===== config.mk =====
export PLATFORM = asap7
export DESIGN_NAME = cacheline_adaptor
export DESIGN_NICKNAME = d
export VERILOG_FILES = /design/src/rtl/cacheline_adaptor.sv
export SDC_FILE = /design/constraint.sdc
export NUM_CORES = 1
export LEC_CHECK = 0
export BUFFER_PORTS_ARGS = -buffer_cell BUFx2_ASAP7_75t_R
export CAP_MARGIN = 30
export CORE_UTILIZATION = 35
export CORNER = TC
export CTS_CLUSTER_DIAMETER = 40
export DETAILED_ROUTE_END_ITERATION = 12
export GPL_TIMING_DRIVEN = 0
export HOLD_SLACK_MARGIN = 2.0
export SLEW_MARGIN = 20
export SYNTH_ARGS = -nofsm -noshare
export SYNTH_HDL_FRONTEND = slang
export SYNTH_SLANG_ARGS = --single-unit

===== constraint.sdc =====
# times in ps, capacitances in fF
create_clock -name clk -period 275 [get_ports clk]
set_clock_uncertainty 5 [all_clocks]
set_input_delay 27.5 -clock clk [delete_from_list [all_inputs] [get_ports clk]]
set_output_delay 27.5 -clock clk [all_outputs]
set_load 2 [all_outputs]

===== src/rtl/cacheline_adaptor.sv =====
// Line-to-burst adaptor: one 256-bit cache line request <-> four 64-bit memory beats.
// Optional per-direction completed-line counters are enabled with CACHELINE_ADAPTOR_STATS_EN.
`timescale 1ns/1ps
module cacheline_adaptor #(
   parameter int s_offset  = 5,
   parameter int s_line    = 8 * (2 ** s_offset),
   parameter int s_burst   = 64,
   parameter int num_beats = s_line / s_burst
) (
   input  logic              clk,
   input  logic              rst,
   input  logic [31:0]       pmem_address,
   input  logic              pmem_read,
   input  logic              pmem_write,
   input  logic [s_line-1:0] pmem_wdata,
   output logic [s_line-1:0] pmem_rdata,
   output logic              pmem_resp,
   output logic [31:0]       mem_address,
   output logic              mem_read,
   output logic              mem_write,
   output logic [s_burst-1:0] mem_wdata,
   input  logic [s_burst-1:0] mem_rdata,
   input  logic              mem_resp
`ifdef CACHELINE_ADAPTOR_STATS_EN
   ,output logic [31:0]      rd_lines
   ,output logic [31:0]      wr_lines
`endif
);

   localparam int cnt_w = (num_beats > 1) ? $clog2(num_beats) : 1;

   typedef enum logic [1:0] {IDLE, READ, WRITE, DONE} state_e;

   state_e                            state_q, state_d;
   logic [cnt_w-1:0]                  cnt_q, cnt_d;
   logic [31:0]                       addr_q, addr_d;
   logic [num_beats-1:0][s_burst-1:0] wbuf_q, wbuf_d;
   logic [num_beats-1:0][s_burst-1:0] rbuf_q, rbuf_d;
   logic                              last_beat;
   logic                              unused_offset;

   // Offset bits never reach the memory bus; the burst always starts on a line boundary.
   assign unused_offset = ^pmem_address[s_offset-1:0];
   assign last_beat     = (cnt_q == cnt_w'(num_beats - 1));

   always_ff @(posedge clk) begin
      if (!rst) begin
         state_q <= IDLE;
         cnt_q   <= '0;
         addr_q  <= '0;
         wbuf_q  <= '0;
         rbuf_q  <= '0;
      end else begin
         state_q <= state_d;
         cnt_q   <= cnt_d;
         addr_q  <= addr_d;
         wbuf_q  <= wbuf_d;
         rbuf_q  <= rbuf_d;
      end
   end

   always_comb begin
      state_d = state_q;
      cnt_d   = cnt_q;
      addr_d  = addr_q;
      wbuf_d  = wbuf_q;
      rbuf_d  = rbuf_q;
      case (state_q)
         IDLE: begin
            // Write wins when the cache (illegally) raises both requests.
            if (pmem_write) begin
               state_d = WRITE;
               cnt_d   = '0;
               addr_d  = {pmem_address[31:s_offset], {s_offset{1'b0}}};
               wbuf_d  = pmem_wdata;
            end else if (pmem_read) begin
               state_d = READ;
               cnt_d   = '0;
               addr_d  = {pmem_address[31:s_offset], {s_offset{1'b0}}};
            end
         end
         READ: begin
            if (mem_resp) begin
               rbuf_d[cnt_q] = mem_rdata;
               cnt_d         = cnt_q + cnt_w'(1);
               if (last_beat) state_d = DONE;
            end
         end
         WRITE: begin
            if (mem_resp) begin
               cnt_d = cnt_q + cnt_w'(1);
               if (last_beat) state_d = DONE;
            end
         end
         DONE:    state_d = IDLE;
         default: state_d = IDLE;
      endcase
   end

   assign mem_read    = (state_q == READ);
   assign mem_write   = (state_q == WRITE);
   assign pmem_resp   = (state_q == DONE);
   assign mem_address = addr_q;
   assign mem_wdata   = (state_q == WRITE) ? wbuf_q[cnt_q] : '0;
   assign pmem_rdata  = rbuf_q;

`ifdef CACHELINE_ADAPTOR_STATS_EN
   logic        op_wr_q;
   logic [31:0] rd_lines_q, wr_lines_q;

   // op_wr_q tracks the pending request kind so DONE knows which counter to bump.
   always_ff @(posedge clk) begin
      if (!rst) begin
         op_wr_q    <= 1'b0;
         rd_lines_q <= '0;
         wr_lines_q <= '0;
      end else begin
         if (state_q == IDLE) op_wr_q <= pmem_write;
         if (state_q == DONE) begin
            if (op_wr_q) begin
               if (wr_lines_q != '1) wr_lines_q <= wr_lines_q + 32'd1;
            end else begin
               if (rd_lines_q != '1) rd_lines_q <= rd_lines_q + 32'd1;
            end
         end
      end
   end

   assign rd_lines = rd_lines_q;
   assign wr_lines = wr_lines_q;
`endif

endmodule

==> results of run 1 <==
[worst max-delay path: cells and delay by family (launching register included)]
family	cells	cell delay (ps)
flops	1	58
buf+inv	4	98
simple gates	1	13
compound gates	2	64
[flip-flops by register name, indices dropped and copies added, names as in the netlist]
signal / flops
state_q: 2
wbuf_q: 256
pmem_rdata: 256
cnt_q: 2
mem_address: 27
[kinds of logic after synthesis]
group | after synthesis | share of synthesized area [%]
AO/OA/AOI/OAI | 868 | 28.38
buffers and inverters | 667 | 10.80
flip-flops | 543 | 46.49
other | 1 | 0.01284
AND/OR/NAND/NOR | 556 | 14.32
[synth_stat cells (all sizes together)]
cell / count / area share [%]
NAND2: 476 / 12
AOI211: 2 / 0.10
OA21: 69 / 2.1
OR4: 2 / 0.060
AO221: 2 / 0.086
INV: 419 / 5.4
BUF: 248 / 5.4
DFFHQN: 543 / 46
NOR2: 4 / 0.10
OA211: 667 / 23
AND5: 1 / 0.034
AO21: 128 / 3.3
OR5: 3 / 0.10
AND2: 4 / 0.10
OR2: 65 / 1.7
TIELO: 1 / 0.013
OR3: 1 / 0.026
[worst paths after layout]
check                                       end  slack, ps  depth (start not counted)
worst max-delay path              mem_wdata[14]       -107                          7
worst min-delay path                 state_q[0]          8                          6
worst max register to register  pmem_rdata[237]        -48                          8
worst min register to register  pmem_rdata[219]         70                          2
[per-stage QoR]
step           instances  total power [mW]  utilization [%]  TNS, ps
2_1_floorplan       2639             3.323                -        0
3_3_place_gp        3627             3.608            41.37   -14893
3_5_place_dp        3627             3.608            41.37   -15556
4_1_cts             4439             5.678            49.04   -19822
5_1_grt             5095             6.012            54.61   -21972
6_report            5095             5.904            54.61   -17831
[per-layer routing]
layer	share of wire [%]	GRT usage, %	vias to the layer above
M1	-	-	13107
M2	32	27.54	18735
M3	49	26.23	3060
M4	13	5.065	713
M5	6.1	4.001	14
M6	0.022	0	8
M7	0.058	0	-
[layout make-up]
cell class                      count  area (µm²)
Inverter                          419       18.43
Fill cell                        4650       439.1
Timing Repair Buffer             2111       157.3
Multi-Input combinational cell   1424       145.6
Buffer                            247       26.00
Clock buffer                       50       13.36
Sequential cell                   543       158.4
Clock inverter                      8      0.7582
Tap cell                          288       8.398
Tie cell                            5      0.2187
[power by group through the flow]
stage	combinational [mW]	sequential [mW]	clock [mW]
3_3_place_gp	0.931	2.68	0
3_5_place_dp	0.930	2.68	0
6_report	1.39	2.60	1.92
4_1_cts	1.16	2.60	1.92
5_1_grt	1.43	2.60	1.98
2_1_floorplan	0.654	2.67	0
[what timing repair did]
action,in CTS,in global routing
pin swaps,1,1
hold buffers,741,644
setup buffers,10,5
endpoints found under the hold margin,543,371
setup endpoints to repair,593,606
gates resized for setup,164,163
gates cloned,3,8
==> impl_metrics.env, run 1 <==
export IMPL_status="complete, but fails checks"
export IMPL_failed_checks="negative setup slack"
export IMPL_die_w_um=33.20
export IMPL_cp_end_kind="output pin"
export IMPL_yosysUniqueCellTypes=19
export IMPL_port_buffers=700
export IMPL_die_area_mm2=0.001102
export IMPL_p_sw_share_pct=26.66
export IMPL_crit_chain="BUFx6f -> BUFx12f -> BUFx6f -> NAND2x1 -> OA211x2 -> OA21x2 -> BUFx2"
export IMPL_row_count=115
export IMPL_ir_drop_uv=6465
export IMPL_grt_pass1_wl_mm=17.48
export IMPL_yosysWarnings=1
export IMPL_drt_first_pass_iters=4
export IMPL_drive_gt1_share_pct=67.11
export IMPL_m2_length_mm=4.454
export IMPL_whs_ps=8.309
export IMPL_drcViolationCount=0
export IMPL_finalMaxSlewViolations=0
export IMPL_vias=35637
export IMPL_switching_power_mw=1.574
export IMPL_worstPathRequired_ps=243
export IMPL_clk_latency_ps=106
export IMPL_nets=5139
export IMPL_power_static_leakage_nw=533.2
export IMPL_cts_root_buf="BUFx8"
export IMPL_finalHoldViolCount=0
export IMPL_grt_overflow_total=0
export IMPL_cts_inserted_buffers=31
export IMPL_synth_area_um2=340.6
export IMPL_hp_start="mem_resp"
export IMPL_grt_max_degree=24
export IMPL_m3RoutedLength_mm=6.830
export IMPL_cp_common_cell="BUFx6f"
export IMPL_crit_fanout=10
export IMPL_p_comb_share_pct=23.5
export IMPL_critPathMaxStageDelay_ps=58
export IMPL_vias_per_cell=6.995
export IMPL_drt_iter0_drc=881
export IMPL_synth_avg_cell_area_um2=0.1293
export IMPL_cp_arrival_ps=350
export IMPL_wl_per_cell_um=2.729
export IMPL_htreeDepth=1
export IMPL_ant_nets=0
export IMPL_p_int_mw=4.329
export IMPL_final_min_clock_period_ps=382.4
export IMPL_clk_pin_slew_ps=18
export IMPL_crit_path_start_kind="flop"
export IMPL_dpl_hpwl_mm=9.251
export IMPL_layout_commonest_cell="BUFx2"
export IMPL_place_area_um2=400.2
export IMPL_crit_type="flop to output pin"
export IMPL_dr_wl_m4_mm=1.765
export IMPL_hp_class="primary input to flop"
export IMPL_syn_inst=2635
export IMPL_clock_path_buffers=3
export IMPL_io_pins=712
export IMPL_r2r_start="cnt_q[0]"
export IMPL_coreArea_um2=967.5
export IMPL_area_delta_synth_final_pct=55.12
export IMPL_crit_path_start="cnt_q[0]"
export IMPL_cts_sinks=543
export IMPL_wirelength_mm=13.91
export IMPL_yosysSeqAreaShare_pct=46.49
export IMPL_timing_final_crit_share_pct=139.1
export IMPL_pre_cts_slack_ps=-45.18
export IMPL_seq_power_share_pct=44.0
export IMPL_final_cell_mix="BUFx2 (2204), OA211x2 (667), DFFHQNx1 (542), NAND2x1 (475), INVx1 (416)"
export IMPL_rsz0062_at_grt="true"
export IMPL_diodes=0
export IMPL_cts_tree="built"
export IMPL_grtUsageTotal_pct=12.86
export IMPL_tightest_slew_ps=66.84
export IMPL_globalplace_congestion=0.5897
export IMPL_cellPowerDensity_mw_per_mm2=11170
export IMPL_clock_power_share_pct=32.5
export IMPL_dieHeight_um=33.20
export IMPL_final_setup_viol_count=569
export IMPL_ys_ff_latch=543
export IMPL_finalInstanceArea_um2=528.4
export IMPL_worst_slack_ps=-107.4
export IMPL_maxCapViolations=0
export IMPL_max_freq_mhz=2615
export IMPL_initial_utilization_pct=35.21
export IMPL_relSlewSlack_pct=79.11
export IMPL_grt_pass1_vias=28652
export IMPL_slowest_stage="DFFHQNx1"
(Power assumes the default switching activity.)
==> run 2: changes to the inputs <==
BUFFER_PORTS_ARGS = unset   (was -buffer_cell BUFx2_ASAP7_75t_R)
DONT_BUFFER_PORTS = 1   (was unset)
==> run 2 against run 1 <==
Against the previous run: the flow finishes with violations (negative hold slack, negative setup slack); critical path type unchanged; final cell count down 14%; largest cell class is now registers; count of clock-buffer cells in the layout decreased by 2; sequential power about the same.
==> impl_metrics.env, run 2 (synthesis gave the netlist of run 1 again) <==
export IMPL_cellPowerDensity_mw_per_mm2=12230
export IMPL_use_m2_pct=24.90
export IMPL_clock_path_buffers=3
export IMPL_finalInstanceArea_um2=481.4
export IMPL_slowest_stage="DFFHQNx1"
export IMPL_fillers=4216
export IMPL_timing_final_crit_share_pct=128.8
export IMPL_drt_first_pass_iters=4
export IMPL_status="complete, but fails checks"
export IMPL_power_static_leakage_nw=475.7
export IMPL_p_comb_share_pct=21.5
export IMPL_m3RoutedLength_mm=6.484
export IMPL_failed_checks="negative hold slack, negative setup slack"
export IMPL_r2r_start="cnt_q[0]"
export IMPL_seq_power_share_pct=44.2
export IMPL_final_min_clock_period_ps=354.2
export IMPL_wirelength_mm=13.16
export IMPL_critPathMaxStageDelay_ps=55
export IMPL_tightest_slew_ps=72.72
export IMPL_cts_sinks=543
export IMPL_final_cell_mix="BUFx2 (1446), OA211x2 (667), DFFHQNx1 (542), NAND2x1 (472), INVx1 (415)"
export IMPL_crit_fanout=10
export IMPL_globalplace_congestion=0.5980
export IMPL_grt_pass1_wl_mm=16.51
export IMPL_p_int_mw=4.330
export IMPL_r2r_slack_ps=-41
export IMPL_clock_power_share_pct=34.3
export IMPL_final_setup_viol_count=555
export IMPL_holdPathEnd="wbuf_q[64]"
export IMPL_clk_latency_ps=104
export IMPL_dpl_hpwl_mm=8.852
export IMPL_wl_per_cell_um=3.008
export IMPL_cp_arrival_ps=322
export IMPL_crit_path_start_kind="flop"
export IMPL_crit_chain="BUFx6f -> BUFx12f -> BUFx12f -> NAND2x1 -> OA211x2 -> OA21x2"
export IMPL_initial_utilization_pct=35.21
export IMPL_setup_tns_ps=-12712
export IMPL_dieHeight_um=33.20
export IMPL_whs_ps=-22.32
export IMPL_worst_slack_ps=-79.23
export IMPL_clk_pin_slew_ps=20
export IMPL_row_count=115
export IMPL_port_buffers=0
export IMPL_nets=4420
export IMPL_grt_overflow_total=0
export IMPL_use_m4_pct=5.714
export IMPL_maxCapViolations=0
export IMPL_relSlewSlack_pct=77.28
export IMPL_grt_use_m3_pct=25.05
export IMPL_ant_nets=0
export IMPL_drt_iter0_drc=735
export IMPL_cp_common_cell="BUFx12f"
export IMPL_finalPower_mw=5.886
export IMPL_diodes=0
export IMPL_p_sw_share_pct=26.43
export IMPL_place_area_um2=349.2
export IMPL_busiest_layer="M3"
export IMPL_worstPathRequired_ps=243
export IMPL_vias_per_cell=7.507
export IMPL_r2r_end="pmem_rdata[207]"
export IMPL_cts_tree="built"
export IMPL_grt_max_degree=25
export IMPL_finalHoldViolCount=205
export IMPL_dp_cells=2927
export IMPL_r2r_cells=8
export IMPL_dr_wl_m4_mm=1.836
export IMPL_drive_gt1_share_pct=61.42
export IMPL_holdPathStages=4
export IMPL_cts_inserted_buffers=31
export IMPL_cp_end_kind="output pin"
export IMPL_io_pins=712
export IMPL_hp_start="pmem_wdata[64]"
export IMPL_die_area_mm2=0.001102
export IMPL_crit_family="buffers and inverters"
export IMPL_critPathBufInv=3
export IMPL_layout_commonest_cell="BUFx2"
export IMPL_m2_length_mm=4.085
export IMPL_grtUsageTotal_pct=12.23
export IMPL_vias=32852
export IMPL_max_freq_mhz=2823
export IMPL_grt_pass1_vias=25917
export IMPL_switching_power_mw=1.555
export IMPL_drcViolationCount=0
export IMPL_area_delta_synth_final_pct=41.34
export IMPL_htreeDepth=1
export IMPL_coreArea_um2=967.5
export IMPL_ir_drop_uv=7982
export IMPL_rsz0062_at_grt="true"
export IMPL_die_w_um=33.20
export IMPL_cts_root_buf="BUFx8"
export IMPL_instances_no_fill=4376
export IMPL_hp_class="primary input to flop"
export IMPL_crit_type="flop to output pin"
export IMPL_finalMaxSlewViolations=0
run 2: cell types whose count changed in the layout (fill, tap and decap cells not counted), moves of 3 or more:
cell / change
INVx2: +3
BUFx10: +3
NAND2x1: -3
BUFx2: -758
BUFx12f: +10
BUFx6f: +19
BUFx4: +4
NAND2x2: +3
run 2: power by group through the flow:
stage               clock (mW)  combinational (mW)  sequential (mW)
global placement             0               0.763             2.68
global route              2.08                1.31             2.60
detailed placement           0               0.771             2.68
floorplan                    0               0.654             2.67
finish                    2.02                1.27             2.60
CTS                       2.01                1.02             2.60
run 2: layout make-up:
type / instances / area, µm² / share of cell area [%]
clock inverters: 10 / 1.633 / 0.3392
tie cells: 5 / 0.2187 / 0.04543
well taps: 288 / 8.398 / 1.744
flip-flops and latches: 543 / 158.4 / 32.89
repair buffers: 1392 / 104.8 / 21.76
plain buffers: 247 / 29.63 / 6.154
inverters: 419 / 18.40 / 3.822
multi-input cells: 1424 / 145.9 / 30.30
clock buffers: 48 / 14.16 / 2.941
run 2: worst max-delay path by stage:
stage,startpoint,endpoint,slack [ps],cells after the start
2_1_floorplan,state_q[1],pmem_rdata[135],2,6
3_3_place_gp,state_q[1],wbuf_q[130],-44,6
3_5_place_dp,state_q[1],wbuf_q[128],-45,6
4_1_cts,cnt_q[0],mem_wdata[59],-78,5
5_1_grt,cnt_q[0],mem_wdata[39],-91,6
6_report,cnt_q[0],mem_wdata[40],-79,6
run 2: worst reg2reg max path, stage by stage, from the launching register on:
cell and delay (ps):
DFFHQNx1 54, BUFx6f 28, BUFx3 24, OR2x2 24, OR4x1 51, BUFx6f 31, BUFx6f 29, OR2x2 28
OA211x2 34
run 2: stage by stage:
step	setup WS, ps	util [%]	hold slack [ps]
after CTS	-78.18	43.41	-66.71
after detailed placement	-44.89	36.10	42.13
after global routing	-90.57	49.76	-29.82
after floorplan	1.606	-	41.90
final	-79.23	49.76	-22.32
after global placement	-44.36	36.10	41.98
run 2: timing repair:
item                       4_1_cts  5_1_grt
hold buffers                   604      730
setup buffers                   20       18
cloned                           8       12
pin swaps                        5        5
setup endpoints to repair      590      601
hold endpoints to repair       543      285
gates resized for setup        284      131
run 2: layer usage:
layer  part of all wire, %  up-vias
M7                  0.0076        -
M2                      31    17379
M5                     5.7       12
M4                      14      643
M1                       -    11669
M3                      49     3143
M6                  0.0076        6
==> run 3: changes to the inputs <==
CELL_PAD_IN_SITES_DETAIL_PLACEMENT = 1   (was unset)
CELL_PAD_IN_SITES_GLOBAL_PLACEMENT = 2   (was unset)
PLACE_DENSITY_LB_ADDON = 0.1   (was unset)
==> run 3 against run 2 <==
Against the previous run: the run still ends with negative hold slack, negative setup slack unresolved; final cell count decreased by 0.91%; global-route usage grew 0.67 points; via count decreased by 3.4%; hold slack better by 16 ps; register-to-register slack got worse by 5 ps; critical path type unchanged; critical endpoint is now mem_wdata[7].
==> impl_metrics.env, run 3 (synthesis gave the netlist of run 1 again) <==
export IMPL_area_delta_synth_final_pct=38.24
export IMPL_cts_sinks=543
export IMPL_die_w_um=33.20
export IMPL_layout_commonest_cell="BUFx2"
export IMPL_diodes=0
export IMPL_cts_tree="built"
export IMPL_timing_final_crit_share_pct=127.2
export IMPL_r2r_start="cnt_q[0]"
export IMPL_final_cell_mix="BUFx2 (1465), OA211x2 (667), DFFHQNx1 (542), NAND2x1 (471), INVx1 (416)"
export IMPL_finalMaxSlewViolations=0
export IMPL_grt_overflow_total=0
export IMPL_wirelength_mm=13.91
export IMPL_dieHeight_um=33.20
export IMPL_io_pins=712
export IMPL_clock_path_buffers=3
export IMPL_worstPathRequired_ps=243
export IMPL_wl_per_cell_um=3.208
export IMPL_crit_family="buffers and inverters"
export IMPL_hp_start="pmem_read"
export IMPL_dp_cells=2927
export IMPL_crit_type="flop to output pin"
export IMPL_vias_per_cell=7.320
export IMPL_maxCapViolations=0
export IMPL_critPathBufInv=3
export IMPL_htreeDepth=2
export IMPL_slowest_stage="DFFHQNx1"
export IMPL_hp_class="primary input to flop"
export IMPL_pre_cts_slack_ps=-52.37
export IMPL_port_buffers=0
export IMPL_finalHoldViolCount=61
export IMPL_critPathMaxStageDelay_ps=53
export IMPL_ir_drop_uv=5759
export IMPL_row_count=115
export IMPL_drt_first_pass_iters=5
export IMPL_initial_utilization_pct=35.21
export IMPL_nets=4383
export IMPL_die_area_mm2=0.001102
export IMPL_crit_path_start="cnt_q[0]"
export IMPL_grt_max_degree=23
export IMPL_failed_checks="negative hold slack, negative setup slack"
export IMPL_cts_inserted_buffers=34
export IMPL_cellPowerDensity_mw_per_mm2=12140
export IMPL_crit_fanout=10
export IMPL_tightest_slew_ps=73.15
export IMPL_use_m4_pct=5.265
export IMPL_ant_nets=0
export IMPL_grtUsageTotal_pct=12.90
export IMPL_status="complete, but fails checks"
export IMPL_grt_pass1_wl_mm=17.27
export IMPL_coreArea_um2=967.5
export IMPL_clk_pin_slew_ps=18
export IMPL_grt_use_m3_pct=26.55
export IMPL_dpl_hpwl_mm=9.313
export IMPL_power_static_leakage_nw=452.6
export IMPL_cp_arrival_ps=317
export IMPL_globalplace_congestion=0.5995
export IMPL_use_m2_pct=27.44
export IMPL_vias=31741
export IMPL_clk_latency_ps=94
export IMPL_max_freq_mhz=2859
export IMPL_drcViolationCount=0
export IMPL_crit_chain="BUFx6f -> BUFx4f -> BUFx4f -> OA211x2 -> OA21x2"
export IMPL_final_setup_viol_count=547
export IMPL_rsz0062_at_grt="true"
export IMPL_drt_iter0_drc=671
export IMPL_busiest_layer="M2"
export IMPL_crit_path_start_kind="flop"
export IMPL_final_min_clock_period_ps=349.8
export IMPL_whs_ps=-6.522
export IMPL_cts_root_buf="BUFx8"
export IMPL_drive_gt1_share_pct=61.09
export IMPL_relSlewSlack_pct=77.14
export IMPL_instances_no_fill=4336
export IMPL_grt_pass1_vias=26205
export IMPL_cp_common_cell="BUFx4f"
export IMPL_worst_slack_ps=-74.75
export IMPL_cp_end_kind="output pin"
==> run 3: changes by cell type in the layout (fill, tap and decap cells not counted), moves of 7 or more <==
cell	previous run	this run
BUFx3	52	41
BUFx10	9	2
BUFx4f	28	41
BUFx6f	70	46
BUFx12f	41	18
BUFx2	1446	1465
==> run 3: worst reg2reg max path: cells and delay by family (launching register included) <==
family | cells | stage delay, ps
AO/OA/AOI/OAI | 1 | 35
buffers and inverters | 4 | 111
flip-flops | 1 | 53
AND/OR/NAND/NOR | 3 | 106
==> run 3: timing repair <==
item	4_1_cts	5_1_grt
gates resized for setup	234	48
pin swaps	3	5
gates cloned	7	4
setup endpoints to repair	596	602
hold endpoints to repair	543	289
hold buffers	602	723
setup buffers	15	2
==> run 3: final cells by class <==
type                       instances  area (µm²)
buffer                           247       25.72
clock buffer                      54       13.44
sequential                       543       158.4
tie                                5      0.2187
multi-input combinational       1424       145.9
clock inverter                     4      0.8165
timing repair buffer            1352       99.64
inverter                         419       18.39
fill                            6802       496.6
tap                              288       8.398
==> run 3: worst paths after layout <==
path                                   endpoint  slack [ps]  cells after the start
worst max-delay path               mem_wdata[7]         -75                      5
worst min-delay path                   cnt_q[0]          -7                      5
worst max register to register  pmem_rdata[244]         -45                      8
worst min register to register         cnt_q[0]          74                      2
==> run 3: through the flow <==
step / area (µm²) / utilization (%) / total power [mW] / setup TNS, ps
3_3_place_gp: 349.2 / 36.10 / 3.453 / -18900
6_report: 470.9 / 48.67 / 5.718 / -13137
5_1_grt: 470.9 / 48.67 / 5.835 / -16911
4_1_cts: 416.2 / 43.02 / 5.525 / -11593
2_1_floorplan: 340.8 / - / 3.323 / 0
3_5_place_dp: 349.2 / 36.10 / 3.459 / -19764
==> run 3: routing by layer <==
layer  wire length, µm  vias up
M1                   -    11592
M2                4961    17582
M3                6982     2058
M4                1355      499
M5                 606        8
M6                   1        2
M7                   0        -
==> run 3: power breakdown <==
part	leakage, nW	total [mW]	internal [mW]	switching, mW
logic	311	1.22	0.649	0.570
clock network	21.0	1.89	1.01	0.878
registers	121	2.61	2.52	0.0843
total	453	5.72	4.19	1.53
